`src/rtl/ps2_key_decoder_pkg.sv`:
```
// Shared scan-code constants, FSM state type and helpers
// for the PS/2 set-2 key decoder.
package ps2_key_decoder_pkg;

   localparam logic [7:0] PFX_EXT   = 8'hE0;
   localparam logic [7:0] PFX_BRK   = 8'hF0;
   localparam logic [7:0] SC_LSHIFT = 8'h12;
   localparam logic [7:0] SC_RSHIFT = 8'h59;
   localparam logic [7:0] SC_CTRL   = 8'h14;
   localparam logic [7:0] SC_CAPS   = 8'h58;
   localparam logic [7:0] SC_BAT    = 8'hAA;
   localparam logic [7:0] SC_ACK    = 8'hFA;
   localparam logic [7:0] SC_RESEND = 8'hFE;
   localparam logic [7:0] SC_ECHO   = 8'hEE;

   typedef enum logic [1:0] {
      IDLE,
      ACK,
      HOLD,
      PROC
   } state_t;

   function automatic logic is_ignore(logic [7:0] b);
      return (b == SC_BAT) || (b == SC_ACK) ||
             (b == SC_RESEND) || (b == SC_ECHO);
   endfunction

endpackage

```
`src/rtl/ps2_key_decoder_if.sv`:
```
// Receiver FIFO handshake: master = PS/2 receiver, slave = decoder.
// ready/data from the FIFO, nextdata_n active-low pop back to it.
interface ps2_key_decoder_if;
   logic       ready;
   logic [7:0] data;
   logic       nextdata_n;

   modport master (
      output ready,
      output data,
      input  nextdata_n
   );

   modport slave (
      input  ready,
      input  data,
      output nextdata_n
   );
endinterface

```
`src/rtl/ps2_scan_ascii.sv`:
```
// Combinational set-2 scan code to ASCII lookup.
// Ports: code, ext, upper (shift^caps) in; ascii out (0 if none).
module ps2_scan_ascii
   import ps2_key_decoder_pkg::*;
(
   input  logic [7:0] code,
   input  logic       ext,
   input  logic       upper,
   output logic [7:0] ascii
);

   logic [7:0] lc;

   always_comb begin
      lc    = 8'h00;
      ascii = 8'h00;
      case (code)
         8'h1C: lc = "a";
         8'h32: lc = "b";
         8'h21: lc = "c";
         8'h23: lc = "d";
         8'h24: lc = "e";
         8'h2B: lc = "f";
         8'h34: lc = "g";
         8'h33: lc = "h";
         8'h43: lc = "i";
         8'h3B: lc = "j";
         8'h42: lc = "k";
         8'h4B: lc = "l";
         8'h3A: lc = "m";
         8'h31: lc = "n";
         8'h44: lc = "o";
         8'h4D: lc = "p";
         8'h15: lc = "q";
         8'h2D: lc = "r";
         8'h1B: lc = "s";
         8'h2C: lc = "t";
         8'h3C: lc = "u";
         8'h2A: lc = "v";
         8'h1D: lc = "w";
         8'h22: lc = "x";
         8'h35: lc = "y";
         8'h1A: lc = "z";
         8'h45: ascii = "0";
         8'h16: ascii = "1";
         8'h1E: ascii = "2";
         8'h26: ascii = "3";
         8'h25: ascii = "4";
         8'h2E: ascii = "5";
         8'h36: ascii = "6";
         8'h3D: ascii = "7";
         8'h3E: ascii = "8";
         8'h46: ascii = "9";
         8'h29: ascii = 8'h20;
         8'h5A: ascii = 8'h0D;
         8'h66: ascii = 8'h08;
         default: ascii = 8'h00;
      endcase
      // bit 5 separates lower from upper case letters
      if (lc != 8'h00)
         ascii = upper ? (lc ^ 8'h20) : lc;
      if (ext)
         ascii = 8'h00;
   end

endmodule

```
`src/rtl/ps2_key_decoder.sv`:
```
// PS/2 set-2 byte stream to key events with modifiers and repeat filter.
// Ports: clk, rst_n, rx (FIFO slave), key_* event, shift/ctrl/caps, key_count.
module ps2_key_decoder
   import ps2_key_decoder_pkg::*;
#(
   parameter int CNT_W = 8
) (
   input  logic             clk,
   input  logic             rst_n,
   ps2_key_decoder_if.slave rx,
   output logic             key_valid,
   output logic [7:0]       key_code,
   output logic             key_ext,
   output logic             key_break,
   output logic             key_repeat,
   output logic [7:0]       key_ascii,
   output logic             shift,
   output logic             ctrl,
   output logic             caps,
   output logic [CNT_W-1:0] key_count
);

   state_t     state, state_nxt;
   logic       pop_nxt;
   logic       nextdata_n_r;
   logic [7:0] byte_r;
   logic       ext_f, brk_f;
   logic [7:0] held_r;
   logic       held_ext_r, held_valid;
   logic       lshift, rshift, lctrl, rctrl;

   logic       is_pe, is_pb, is_ign;
   logic       is_ls, is_rs, is_ct, is_mod;
   logic       mk, hit;
   logic [7:0] ascii_w;

   assign rx.nextdata_n = nextdata_n_r;
   assign shift = lshift | rshift;
   assign ctrl  = lctrl | rctrl;

   assign is_pe  = byte_r == PFX_EXT;
   assign is_pb  = byte_r == PFX_BRK;
   assign is_ign = is_ignore(byte_r);
   assign is_ls  = !ext_f && byte_r == SC_LSHIFT;
   assign is_rs  = !ext_f && byte_r == SC_RSHIFT;
   assign is_ct  = byte_r == SC_CTRL;
   assign is_mod = is_ls | is_rs | is_ct;
   assign mk     = !brk_f;
   assign hit    = held_valid && held_r == byte_r &&
                   held_ext_r == ext_f;

   ps2_scan_ascii u_ascii (
      .code  (byte_r),
      .ext   (ext_f),
      .upper (shift ^ caps),
      .ascii (ascii_w)
   );

   always_ff @(posedge clk or negedge rst_n) begin
      if (!rst_n) state <= IDLE;
      else        state <= state_nxt;
   end

   always_comb begin
      state_nxt = state;
      pop_nxt   = 1'b0;
      unique case (state)
         IDLE: begin
            if (rx.ready) begin
               state_nxt = ACK;
               pop_nxt   = 1'b1;
            end
         end
         ACK:     state_nxt = HOLD;
         HOLD:    state_nxt = PROC;
         PROC:    state_nxt = IDLE;
         default: state_nxt = IDLE;
      endcase
   end

   always_ff @(posedge clk or negedge rst_n) begin
      if (!rst_n) begin
         nextdata_n_r <= 1'b1;
         byte_r       <= 8'h00;
         ext_f        <= 1'b0;
         brk_f        <= 1'b0;
         held_r       <= 8'h00;
         held_ext_r   <= 1'b0;
         held_valid   <= 1'b0;
         lshift       <= 1'b0;
         rshift       <= 1'b0;
         lctrl        <= 1'b0;
         rctrl        <= 1'b0;
         caps         <= 1'b0;
         key_count    <= '0;
         key_valid    <= 1'b0;
         key_code     <= 8'h00;
         key_ext      <= 1'b0;
         key_break    <= 1'b0;
         key_repeat   <= 1'b0;
         key_ascii    <= 8'h00;
      end else begin
         nextdata_n_r <= !pop_nxt;
         key_valid    <= 1'b0;
         if (pop_nxt)
            byte_r <= rx.data;
         if (state == PROC) begin
            unique case (1'b1)
               is_pe:  ext_f <= 1'b1;
               is_pb:  brk_f <= 1'b1;
               is_ign: begin
               end
               default: begin
                  key_valid  <= 1'b1;
                  key_code   <= byte_r;
                  key_ext    <= ext_f;
                  key_break  <= brk_f;
                  key_repeat <= mk && !is_mod && hit;
                  key_ascii  <= mk ? ascii_w : 8'h00;
                  ext_f      <= 1'b0;
                  brk_f      <= 1'b0;
                  if (is_ls) lshift <= mk;
                  if (is_rs) rshift <= mk;
                  if (is_ct && ext_f)  rctrl <= mk;
                  if (is_ct && !ext_f) lctrl <= mk;
                  // modifiers bypass the repeat filter
                  if (!is_mod) begin
                     if (mk && !hit) begin
                        held_r     <= byte_r;
                        held_ext_r <= ext_f;
                        held_valid <= 1'b1;
                        key_count  <= key_count + CNT_W'(1);
                        if (!ext_f && byte_r == SC_CAPS)
                           caps <= !caps;
                     end else if (!mk && hit) begin
                        held_valid <= 1'b0;
                     end
                  end
               end
            endcase
         end
      end
   end

endmodule

```
`src/flat_wrapper.sv`:
```
// flat-port wrapper written by rule: the top's interface ports become plain ports
module ps2_key_decoder_flat import ps2_key_decoder_pkg::*;
#(
   parameter int CNT_W = 8
)
  (clk, rst_n, key_valid, key_code, key_ext, key_break, key_repeat, key_ascii, shift, ctrl, caps, key_count, rx_ready, rx_data, rx_nextdata_n);
  ps2_key_decoder_if rx_i ();
  input  logic clk;
  input  logic rst_n;
  output logic key_valid;
  output logic [7:0] key_code;
  output logic key_ext;
  output logic key_break;
  output logic key_repeat;
  output logic [7:0] key_ascii;
  output logic shift;
  output logic ctrl;
  output logic caps;
  output logic [CNT_W-1:0] key_count;
  input wire logic [$bits(rx_i.ready)-1:0] rx_ready;
  input wire logic [$bits(rx_i.data)-1:0] rx_data;
  output wire logic [$bits(rx_i.nextdata_n)-1:0] rx_nextdata_n;
  assign rx_i.ready = rx_ready;
  assign rx_i.data = rx_data;
  assign rx_nextdata_n = rx_i.nextdata_n;
  ps2_key_decoder #(.CNT_W(CNT_W)) u_core (.clk(clk), .rst_n(rst_n), .rx(rx_i), .key_valid(key_valid), .key_code(key_code), .key_ext(key_ext), .key_break(key_break), .key_repeat(key_repeat), .key_ascii(key_ascii), .shift(shift), .ctrl(ctrl), .caps(caps), .key_count(key_count));
endmodule
```
`config.mk`:
```
export PLATFORM = asap7
export DESIGN_NAME = ps2_key_decoder_flat
export DESIGN_NICKNAME = d
export VERILOG_FILES = /design/src/rtl/ps2_key_decoder_pkg.sv /design/src/rtl/ps2_key_decoder_if.sv /design/src/rtl/ps2_scan_ascii.sv /design/src/rtl/ps2_key_decoder.sv /design/src/flat_wrapper.sv
export SDC_FILE = /design/constraint.sdc
export NUM_CORES = 1
export LEC_CHECK = 0
export ABC_AREA = 1
export BUFFER_PORTS_ARGS = -buffer_cell BUFx2_ASAP7_75t_R
export CAP_MARGIN = 10
export CORE_UTILIZATION = 40
export CORNER = WC
export DETAILED_ROUTE_END_ITERATION = 10
export GPL_TIMING_DRIVEN = 0
export PLACE_DENSITY_LB_ADDON = 0.08
export SKIP_LAST_GASP = 1
export SYNTH_ARGS = -nofsm -noshare
export SYNTH_HDL_FRONTEND = slang
export SYNTH_SLANG_ARGS = --single-unit
```
`constraint.sdc`:
```
# times in ps, capacitances in fF
create_clock -name clk -period 655 [get_ports clk]
set_input_delay 65.5 -clock clk [delete_from_list [all_inputs] [get_ports clk]]
set_output_delay 65.5 -clock clk [all_outputs]
set_load 2 [all_outputs]
```
Word level (Yosys, flattened, before mapping)
Cells that the tools add are included.
{ "totals": {"out_inout_bits": 32, "reg_bits": 56, "word_cells": 138, "inputBits": 11} }
{ "classes": {"add_sub_neg": 1, "muxes": 16, "eq_ne": 55, "bitwise_logic": 10, "reduce_logical": 36} }
{ "ops": {"columns": ["operator", "count"], "rows": [
  ["$eq A8 B6 Y1 const B", 23],
  ["$pmux W7 S26", 1],
  ["$eq A8 B7 Y1 const B", 11],
  ["$pmux W6 S13", 1],
  ["$eq A8 B5 Y1 const B", 9],
  ["$eq A8 B8 Y1 const B", 6],
  ["$mux W8", 2],
  ["$reduce_and A3 Y1", 4],
  ["$logic_and A1 B1 Y1", 11],
  ["$add A8 B1 Y8 const B", 1],
  ["$eq A8 B8 Y1", 1],
  ["$pmux W2 S4", 1],
  ["$reduce_and A4 Y1", 2],
  ["$reduce_bool A8 Y1", 1],
  ["$mux W7", 1],
  ["$logic_not A1 Y1", 6],
  ["$mux W1", 6],
  ["$mux W6", 1],
  ["$reduce_and A2 Y1", 3],
  ["$not A1 Y1", 5],
  ["$reduce_and A5 Y1", 1],
  ["$eq A2 B2 Y1 const B", 2],
  ["$or A1 B1 Y1", 4],
  ["$pmux W1 S2", 2],
  ["other kinds (10)", 13]
]} }

Longest topological paths before layout
Gate-level depths: netlist (run 1).
{ "depth": {"depth_word": 7, "mapped_depth": 12, "depth_no_buf": 11} }

Modules after synthesis
Synthesis (run 1) repeated with hierarchy kept, for this count alone.
{ "hier_totals": {"hier_cells": 447, "hier_area_um2": 61.411} }
{ "by_module_without_submodules": {"columns": ["module", "n_inst", "seq_area_each_um2", "area_per_inst_um2", "cells_each"], "rows": [
  ["ps2_key_decoder", 1, 21.228, 45.912, 295],
  ["ps2_scan_ascii", 1, 0.000, 15.499, 152]
]} }

Worst setup path after synthesis (run 1)
OpenSTA, ideal clock, no wires.
{ "synth_timing": {"path_type": "register to register", "startpoint": "reg u_core.byte_r[5]", "endpoint": "reg u_core.held_r[3]", "synth_period_minus_slack_ps": 474.2, "setup_time_ps": 34.0, "arrival_ps": 440.2, "n_path_buf": 2, "t_required_ps": 621.0, "slack_ps": 180.8, "path_stages_with_launch": 13, "cell_sequence": "DFFASRHQNx1 -> BUFx6f -> INVx5 -> NOR2x2 -> NAND2x2 -> NOR2x2 -> NOR2x1 -> OAI21x1 -> NOR2x2 -> NAND2x2 -> BUFx6f -> NAND2x1 -> OA21x2"} }
{ "synth_via": {"elab_chain_len": 7, "elab_cells_between_ends": 25, "cone_classes": "eq/ne (10); bitwise (4); reduce/logical (11)"} }
{ "synth_rtl": {"columns": ["element", "line_no", "text"], "rows": [
  ["from (decl)", "ps2_key_decoder.sv:26", "logic [7:0] byte_r;"],
  ["from (signal assigned)", "ps2_key_decoder.sv:106", "byte_r <= rx.data;"],
  ["$eq A8 B8 Y1", "ps2_key_decoder_pkg.sv:24", "return (b == SC_BAT) || (b == SC_ACK) ||"],
  ["$logic_or A1 B1 Y1 (2 in a row)", "ps2_key_decoder_pkg.sv:24", null],
  ["$logic_or A1 B1 Y1", "ps2_key_decoder_pkg.sv:25", "(b == SC_RESEND) || (b == SC_ECHO);"],
  ["$reduce_or A3 Y1 (no line)", null, null],
  ["$not A1 Y1 (no line)", null, null],
  ["$reduce_and A4 Y1 (no line) (*)", null, null],
  ["to (signal assigned)", "ps2_key_decoder.sv:129", "held_r <= byte_r;"],
  ["to (decl)", "ps2_key_decoder.sv:28", "logic [7:0] held_r;"]
]} }
Mark *: on every way between the ends. The rest lies on a longest branch, timed or not.
A chain may end at the register's enable or synchronous reset.

Worst setup path after layout (run 1)
{ "layout_timing": {"startpoint": "reg u_core.byte_r[1]", "endpoint": "reg u_core.held_r[7]"} }
The elaborated chain is that of the path after synthesis.

==> results of run 1 <==
-- power by group --
part | total [uW] | switching (uW) | internal (uW)
Combinational | 265 | 151 | 113
Sequential | 134 | 21.6 | 112
Clock | 39.3 | 25.7 | 13.5
-- final cells by class --
class	count	area, um2
Timing Repair Buffer	53	4.374
Sequential cell	55	20.85
Clock buffer	6	0.5832
Tie cell	56	2.449
Multi-Input combinational cell	298	31.55
Fill cell	763	70.74
Buffer	16	1.881
Tap cell	86	2.508
Clock inverter	2	0.3937
Inverter	54	2.595
-- final timing paths --
kind	to
max in group asynchronous	u_core.rx.nextdata_n
max	u_core.held_r[7]
max reg2reg	u_core.held_r[7]
min in group asynchronous	u_core.key_count[4]
min reg2reg	u_core.key_ascii[6]
min	u_core.state[0]
-- cell usage after synthesis, types with 7 or more instances --
library cell and number:
NAND2x1 75, NOR2x1 69, DFFASRHQNx1 55, INVx1 46, OAI21x1 23, OA21x2 22, AO21x1 15, XOR2x2 14
NAND2x2 11, AND2x2 10, BUFx6f 9, AND3x1 8, AOI21x1 8, NOR2x2 7, NOR3x1 7
-- registers in the layout (all words and copies together) (netlist names), 2 cells and up --
| register | count |
|---|---|
| u_core.key_ascii | 7 |
| u_core.key_code | 8 |
| u_core.key_count | 8 |
| u_core.held_r | 8 |
| u_core.state | 2 |
| u_core.byte_r | 8 |
-- logic make-up (layout without fill, tap and decap cells) --
group                  count (synthesis)  in the layout  synth area share
flip-flops                            55             55            0.3660
AO/OA/AOI/OAI                         76             76            0.1479
AND/OR/NAND/NOR                      205            205            0.3581
buffers and inverters                 70            131           0.07858
other                                  2             56          0.001536
XOR/XNOR                              17             17           0.04786
-- routing by layer --
layer	wire length [um]	vias to the layer above	track usage
M7	0	-	0
M6	0	0	0
M5	22	0	0.01434
M4	57	22	0.02421
M3	520	115	0.1421
M2	439	2074	0.1539
M1	-	1493	-
-- per-stage QoR --
stage | worst slack (ps) | hold WS, ps | instances | instance area, um2
after floorplan | 180.8 | 22.66 | 479 | 59.33
after global placement | 136.5 | 82.86 | 606 | 64.82
after detailed placement | 134.9 | 83.92 | 608 | 65.48
after CTS | 130.7 | 0.4032 | 617 | 66.53
after global routing | 112.0 | 2.313 | 626 | 67.18
final | 131.9 | 7.340 | 626 | 67.18
-- repair_timing --
item                      CTS  global route
setup buffers               0             0
hold endpoints to repair   27             9
hold buffers                1             9
==> impl_metrics.tcl, run 1 <==
set metrics [dict create \
    diodes 0 \
    ant_nets 0 \
    vias 3704 \
    portBuffers 41 \
    place_hpwl_um 834.2 \
    ys_seq_elements 55 \
    rsz0062_at_grt "no" \
    synth_area_leader_cell "DFFASRHQNx1" \
    route.detailed.drc 0 \
    avgSynthCellArea_um2 0.1340 \
    cpPeakStageDelay_ps 99 \
    holdPathStages 2 \
    top_level_ports 43 \
    final_cell_mix "NAND2x1, NOR2x1, BUFx2" \
    via_per_inst 5.917 \
    leakage_uw 0.7010 \
    root_buffer "BUFx4" \
    synth_top_area_frac 0.3660 \
    synthArstFlopShare 1.000 \
    coreArea_um2 137.9 \
    cts_tree "built" \
    cp_num_buf_inv 3 \
    path_depth 10 \
    ys_types 36 \
    finalWirelength_mm 1.039 \
    total_power_uw 438.2 \
    min-delay-start "rx_ready" \
    final-hold-violation-count 0 \
    max-slew-margin-rel 0.6253 \
    final_common_cell "NAND2x1" \
    max_cap_viol_count 0 \
    cp_max_fo 10 \
    crit_slowest_cell "DFFASRHQNx1" \
    outcome "completed" \
    gr-total-overflow 0 \
    numCtsBuffers 5 \
    cts_resized 0 \
    drive_above_1_share 0.2889 \
    start_kind "register" \
    crit_chain "BUFx6f, INVx3, NAND2x2, NOR2x2, OAI21x1, NAND3x2, NOR3x2, NAND2x2, BUFx6f, OA21x2" \
    startpoint "u_core.byte_r[1]" \
    grt_use_total 0.06882 \
    yosysSeqAreaShare 0.3660 \
    grt_max_degree 29 \
    clk_pin_slew_ps 44 \
    initial_core_util 0.4130 \
    first_pass_iters 4 \
    crit_path_end_kind "register" \
    fin_skew_ps 6.934 \
    setup_violations 0 \
    die_w_um 13.93 \
    cp_data_arrival_time_ps 586 \
    synth-main-ff-cell "DFFASRHQNx1" \
    cpLargestDelayFamily "simple AND/OR/NAND/NOR gates" \
    synthesis.area_um2 56.96 \
    layout_min_cycle_time_ps 523.1 \
    rows 43 \
    finalWeightedCongestion 0.5312 \
    wire_per_inst_um 1.660 \
    yosysWarnings 1 \
    slew_viol_final 0 \
    pwr_density_cell_mw_per_mm2 6522 \
    synth_cells 425 \
    vdd_drop_max_uv 2875 \
    cts_buffer_depth 2 \
    cts.sinks 55 \
    rrSetupSlack_ps 132 \
    dieArea_um2 194.1 \
    post-route-util 0.4871 \
    area.growth.synth_to_final_pct 17.94 \
    synth.area.top_cells "DFFASRHQNx1, NAND2x1, NOR2x1, OAI21x1, OA21x2" \
    dr.first_iter.drc_count 53 \
    required_ps 718 \
    final_nets 550 \
    tightest_slew_ps 119.9 \
    max_clock_freq_mhz 1912 \
    r2r_cells 10 \
    tns_ps 0 \
    h-tree-depth 2 \
    clock_latency_ps 90 \
    path_class "register to register" \
    grt_pass1_vias 3485 \
    grt_pass1_wl_mm 1.713 \
    reg2reg_from "u_core.byte_r[1]" \
    hp-class "primary input to register" \
    die_h_um 13.93 \
    final.period_utilization 0.7986 \
]
No activity file was read; power rests on OpenSTA's default activity.
==> run 2, diff against run 1 <==
==> constraint.sdc (replaced) <==
# times in ps, capacitances in fF
create_clock -name clk -period 520 [get_ports clk]
set_input_delay 52 -clock clk [delete_from_list [all_inputs] [get_ports clk]]
set_output_delay 52 -clock clk [all_outputs]
set_load 2 [all_outputs]
==> run 2 against run 1 <==
Compared with the run above: sequential power increased by 26%; critical path depth unchanged; sequential share of layout area decreased by 0.62 points; first-iteration DRC count increased by 7.5%; via count increased by 0.84%; global-route usage increased by 0.083 points; cell area increased by 2.0%; final cell count increased by 2.2%; routed wire length increased by 1.3%; core utilization increased by 0.99 points; hold slack improved by 7.4 ps; clock power increased by 25%; largest cell class unchanged.
==> impl_metrics.tcl, run 2 (synthesized netlist as in run 1, its figures left out) <==
set metrics [dict create \
    r2r_cells 10 \
    grt_pass1_wl_mm 1.739 \
    finalWirelength_mm 1.053 \
    whs_endpoint "u_core.byte_r[6]" \
    finalWeightedCongestion 0.5312 \
    final_common_cell "NAND2x1" \
    worst_slack_ps 15.85 \
    slew_viol_final 0 \
    coreArea_um2 137.9 \
    p_comb_frac 0.614 \
    dieArea_um2 194.1 \
    max_cap_viol_count 0 \
    cp_max_fo 10 \
    place_hpwl_um 834.2 \
    clock_latency_ps 90 \
    grt_max_degree 29 \
    die_h_um 13.93 \
    hp-class "primary input to register" \
    placed_area_um2 65.48 \
    h-tree-depth 2 \
    grt_use_total 0.06965 \
    nFillCells 762 \
    vdd_drop_max_uv 3693 \
    crit_path_end_kind "register" \
    route.detailed.drc 0 \
    reg2reg_from "u_core.byte_r[1]" \
    post-route-util 0.4970 \
    die_w_um 13.93 \
    p_int_uw 309.4 \
    final_cell_mix "NAND2x1, BUFx2, NOR2x1" \
    portBuffers 41 \
    ant_nets 0 \
    crit_slowest_cell "DFFASRHQNx1" \
    min-delay-start "rx_data[6]" \
    cts_buffer_depth 2 \
    seqCellArea_um2 20.85 \
    diodes 0 \
    cpPeakStageDelay_ps 99 \
    cts.sinks 55 \
    cts_tree "built" \
    setup_violations 0 \
    final_nets 564 \
    tightest_slew_ps 119.8 \
    cpLargestDelayFamily "simple AND/OR/NAND/NOR gates" \
    grt_pass1_vias 3558 \
    required_ps 583 \
    multi_input_area_um2 31.73 \
    top_level_ports 43 \
    initial_core_util 0.4130 \
    wire_per_inst_um 1.645 \
    switching_share 0.4504 \
    max-slew-margin-rel 0.6257 \
    total_power_uw 564.3 \
    numCtsBuffers 5 \
    layout_min_cycle_time_ps 504.2 \
    start_kind "register" \
    pre_cts_ws_ps -0.1366 \
    final-hold-violation-count 0 \
    crit_chain "BUFx6f, INVx3, NAND2x2, NOR2x2, OAI21x1, NAND3x2, NOR3x2, NAND2x2, BUFx6f, OA21x2" \
    p_seq_frac 0.299 \
    path_class "register to register" \
    cp_num_buf_inv 3 \
    holdPathStages 3 \
    leakage_uw 0.7286 \
    clkPwrFrac 0.087 \
    dr.first_iter.drc_count 57 \
    cp_data_arrival_time_ps 567 \
    reg2reg_to "u_core.held_r[0]" \
    via_per_inst 5.836 \
    dp_cells 608 \
    fin_skew_ps 7.055 \
    first_pass_iters 3 \
    drive_above_1_share 0.3123 \
    design_area_um2 68.56 \
    pwr_density_cell_mw_per_mm2 8231 \
    max_clock_freq_mhz 1984 \
    vias 3735 \
    p_switching_uw 254.1 \
    stdcell_count 640 \
    final.period_utilization 0.9695 \
    gr-total-overflow 0 \
    rows 43 \
    rsz0062_at_grt "yes" \
    area.growth.synth_to_final_pct 20.35 \
    rrSetupSlack_ps 16 \
    root_buffer "BUFx4" \
    outcome "completed" \
    clk_pin_slew_ps 48 \
]
[run 2: cell count changes in the layout (fill, tap and decap cells not counted)]
cell	delta
NAND2x1	-1
BUFx4f	+1
BUFx6f	-1
BUFx12f	+1
NAND2x2	+1
INVx3	+1
NOR2x2	+2
INVx2	-1
BUFx2	+13
NOR2x1	-2
[run 2: worst register-to-register path: stages, from the launching register on]
cell	delay, ps
DFFASRHQNx1	99
BUFx6f	43
INVx3	31
NAND2x2	26
NOR2x2	33
OAI21x1	35
NAND3x2	49
NOR3x2	35
NAND2x2	45
BUFx6f	46
OA21x2	36
[run 2: worst max path at each step]
stage | slack, ps | startpoint | to | depth (start not counted)
3_3_place_gp | 2 | u_core.byte_r[1] | u_core.held_r[4] | 10
4_1_cts | 12 | u_core.byte_r[1] | u_core.held_r[5] | 10
2_1_floorplan | 46 | u_core.byte_r[5] | u_core.held_r[3] | 12
6_report | 16 | u_core.byte_r[1] | u_core.held_r[0] | 10
3_5_place_dp | -0.1 | u_core.byte_r[1] | u_core.held_r[4] | 10
5_1_grt | -3 | u_core.byte_r[1] | u_core.held_r[2] | 10
[run 2: layout make-up]
cell class	instances	share of cell area
Inverter	54	0.03807
Tap cell	86	0.03658
Clock inverter	2	0.005742
Buffer	16	0.02914
Multi-Input combinational cell	298	0.4628
Sequential cell	55	0.3041
Clock buffer	6	0.008507
Tie cell	56	0.03573
Timing Repair Buffer	67	0.07933
[run 2: timing repair]
action,4_1_cts,5_1_grt
hold endpoints to repair,36,0
setup buffers,3,10
hold buffers,11,0
gates resized for setup,0,5
pin swaps,1,4
endpoints found under the setup margin,5,16
[run 2: metal layers]
metal  share of wire  routed length, um  GRT usage
M2              0.42                440     0.1557
M3              0.51                533     0.1446
M4             0.055                 58    0.02339
M5             0.020                 21    0.01455
M6                 0                  0          0
M7                 0                  0          0
[run 2: stage by stage]
step	TNS (ps)	hold WS, ps
4_1_cts	0	12.78
3_3_place_gp	0	82.86
5_1_grt	-14.97	6.654
2_1_floorplan	0	9.158
3_5_place_dp	-0.1366	74.72
6_report	0	14.69
[run 2: power groups by stage]
stage / registers [uW] / logic [uW] / clock network (uW)
after CTS: 169 / 340 / 51.1
final: 169 / 346 / 49.2
after global placement: 172 / 333 / 0
after detailed placement: 172 / 336 / 0
after floorplan: 169 / 285 / 0
after global routing: 171 / 367 / 54.0
==> run 3, diff against run 2 <==
--- a/config.mk
+++ b/config.mk
@@ -6,13 +6,14 @@
 export NUM_CORES = 1
 export LEC_CHECK = 0
 export ABC_AREA = 1
-export BUFFER_PORTS_ARGS = -buffer_cell BUFx2_ASAP7_75t_R
+export BUFFER_PORTS_ARGS = -buffer_cell BUFx3_ASAP7_75t_R
 export CAP_MARGIN = 10
 export CORE_UTILIZATION = 40
 export CORNER = WC
 export DETAILED_ROUTE_END_ITERATION = 10
 export GPL_TIMING_DRIVEN = 0
 export PLACE_DENSITY_LB_ADDON = 0.08
+export RECOVER_POWER = 25
 export SKIP_LAST_GASP = 1
 export SYNTH_ARGS = -nofsm -noshare
 export SYNTH_HDL_FRONTEND = slang
==> run 3 against run 2 <==
Compared with the run above: non-clock buffer count increased by 8; clock power increased by 14%; core utilization increased by 0.84 points; power increased by 4.5%; sequential cell count unchanged; largest cell class unchanged; maximum frequency increased by 0.64%; sequential share of layout area decreased by 0.50 points; largest power group unchanged; via count increased by 0.54%; critical path depth increased by 2; the flow now finishes with violations (slew limit); cell area increased by 1.7%; global-route usage about the same; final cell count increased by 1.3%.
==> impl_metrics.tcl, run 3 (synthesized netlist as in run 1, its figures left out) <==
set metrics [dict create \
    clock_latency_ps 90 \
    die_w_um 13.93 \
    vias 3755 \
    rows 43 \
    cts_buffer_depth 2 \
    clk_pin_slew_ps 47 \
    cp_max_fo 8 \
    place_hpwl_um 815.9 \
    root_buffer "BUFx4" \
    final_cell_mix "NAND2x1, NOR2x1, DFFASRHQNx1, TIEHIx1, INVx1" \
    leakage_uw 0.7711 \
    die_h_um 13.93 \
    layout_min_cycle_time_ps 501.0 \
    setup_violations 0 \
    cts.sinks 55 \
    max_cap_viol_count 0 \
    tightest_slew_ps 388.0 \
    finalWeightedCongestion 0.5279 \
    final-hold-violation-count 0 \
    final_common_cell "NAND2x1" \
    area.growth.synth_to_final_pct 22.37 \
    portBuffers 41 \
    grt_pass1_wl_mm 1.747 \
    path_class "register to register" \
    crit_slowest_cell "DFFASRHQNx1" \
    h-tree-depth 2 \
    dr.first_iter.drc_count 93 \
    wire_per_inst_um 1.628 \
    cpPeakStageDelay_ps 98 \
    max-slew-margin-rel -0.2125 \
    cpLargestDelayFamily "simple AND/OR/NAND/NOR gates" \
    outcome "finished with violations" \
    cp_data_arrival_time_ps 564 \
    diodes 0 \
    grt_use_total 0.06976 \
    initial_core_util 0.4130 \
    drive_above_1_share 0.3238 \
    final_nets 572 \
    startpoint "u_core.byte_r[7]" \
    slew_viol_final 56 \
    vdd_drop_max_uv 3310 \
    route.detailed.drc 0 \
    top_level_ports 43 \
    violations "slew limit" \
    cp_num_buf_inv 3 \
    post-route-util 0.5054 \
    start_kind "register" \
    first_pass_iters 3 \
    pwr_density_cell_mw_per_mm2 8463 \
    gr-total-overflow 0 \
    coreArea_um2 137.9 \
    timing.hold.ws_ps 12.12 \
    grt_pass1_vias 3550 \
    grt_max_degree 56 \
    via_per_inst 5.795 \
    hp-class "primary input to register" \
    crit_chain "BUFx4f, INVx3, NOR2x1, NAND2x1, NOR2x1, NOR2x1, OAI21x1, NOR2x2, NAND2x2, BUFx2, NAND2x1, OA21x2" \
    reg2reg_from "u_core.byte_r[7]" \
    finalWirelength_mm 1.055 \
    cts_tree "built" \
    crit_path_end_kind "register" \
    numCtsBuffers 5 \
    max_clock_freq_mhz 1996 \
    final.period_utilization 0.9634 \
    required_ps 583 \
    ant_nets 0 \
    critPathMostFrequentCell "NOR2x1" \
    fin_skew_ps 6.931 \
    dieArea_um2 194.1 \
    min-delay-start "rx_data[4]" \
]
==> run 3: changes by cell type in the layout (fill, tap and decap cells not counted), moves of 2 or more <==
cell     before  now
BUFx6f        8   12
BUFx3         2   42
BUFx2        69   35
INVx3         5    3
BUFx16f       2    0
==> run 3: tightest hold or removal path, delay by kind of cell <==
| kind | cells | cell delay [ps] |
|---|---|---|
| buf+inv | 2 | 47 |
| compound gates | 1 | 34 |
==> run 3: layout make-up <==
type,instances,area (um2)
fill,768,68.22
inverter,54,2.624
tie,56,2.449
clock buffer,6,0.7144
tap,86,2.508
multi-input combinational,298,31.78
sequential,55,20.85
buffer,16,1.997
clock inverter,2,0.4228
timing repair buffer,75,6.357
==> run 3: repair_timing <==
| action | in CTS | in global routing |
|---|---|---|
| setup buffers | 3 | 19 |
| endpoints found under the hold margin | 9 | 2 |
| resized for setup | 0 | 12 |
| cloned | 0 | 2 |
| hold buffers | 9 | 1 |
| endpoints found under the setup margin | 5 | 16 |
| pin swaps | 1 | 6 |
==> run 3: routing by layer <==
layer	routed length (um)	track usage
M2	455	0.1610
M3	534	0.1438
M4	49	0.02052
M5	16	0.01327
M6	0	0
M7	0	0
==> run 3: final timing paths <==
check | end | slack [ps] | cells past startpoint
setup / recovery | u_core.held_r[2] | 19 | 12
hold / removal | u_core.byte_r[4] | 12 | 3
setup reg to reg | u_core.held_r[2] | 19 | 12
hold reg to reg | u_core.key_ascii[6] | 83 | 1
max in group asynchronous | u_core.rx.nextdata_n | 294 | 2
min in group asynchronous | u_core.key_count[4] | 54 | 2
==> run 3: per-stage QoR <==
stage / setup TNS (ps) / instance area (um2) / cells / setup WS, ps / power (uW)
floorplan: 0 / 59.33 / 479 / 45.80 / 453.8
global placement: 0 / 65.42 / 606 / 1.592 / 511.6
detailed placement: 0 / 65.42 / 606 / -0.00005551 / 512.8
CTS: 0 / 67.43 / 626 / 8.986 / 572.6
global route: -1.180 / 69.71 / 648 / -1.180 / 618.3
finish: 0 / 69.71 / 648 / 19.03 / 589.9
==> run 3: power breakdown <==
part	internal, uW	switching (uW)
registers	142	27.3
clock network	22.3	33.6
logic	166	199
total	330	259
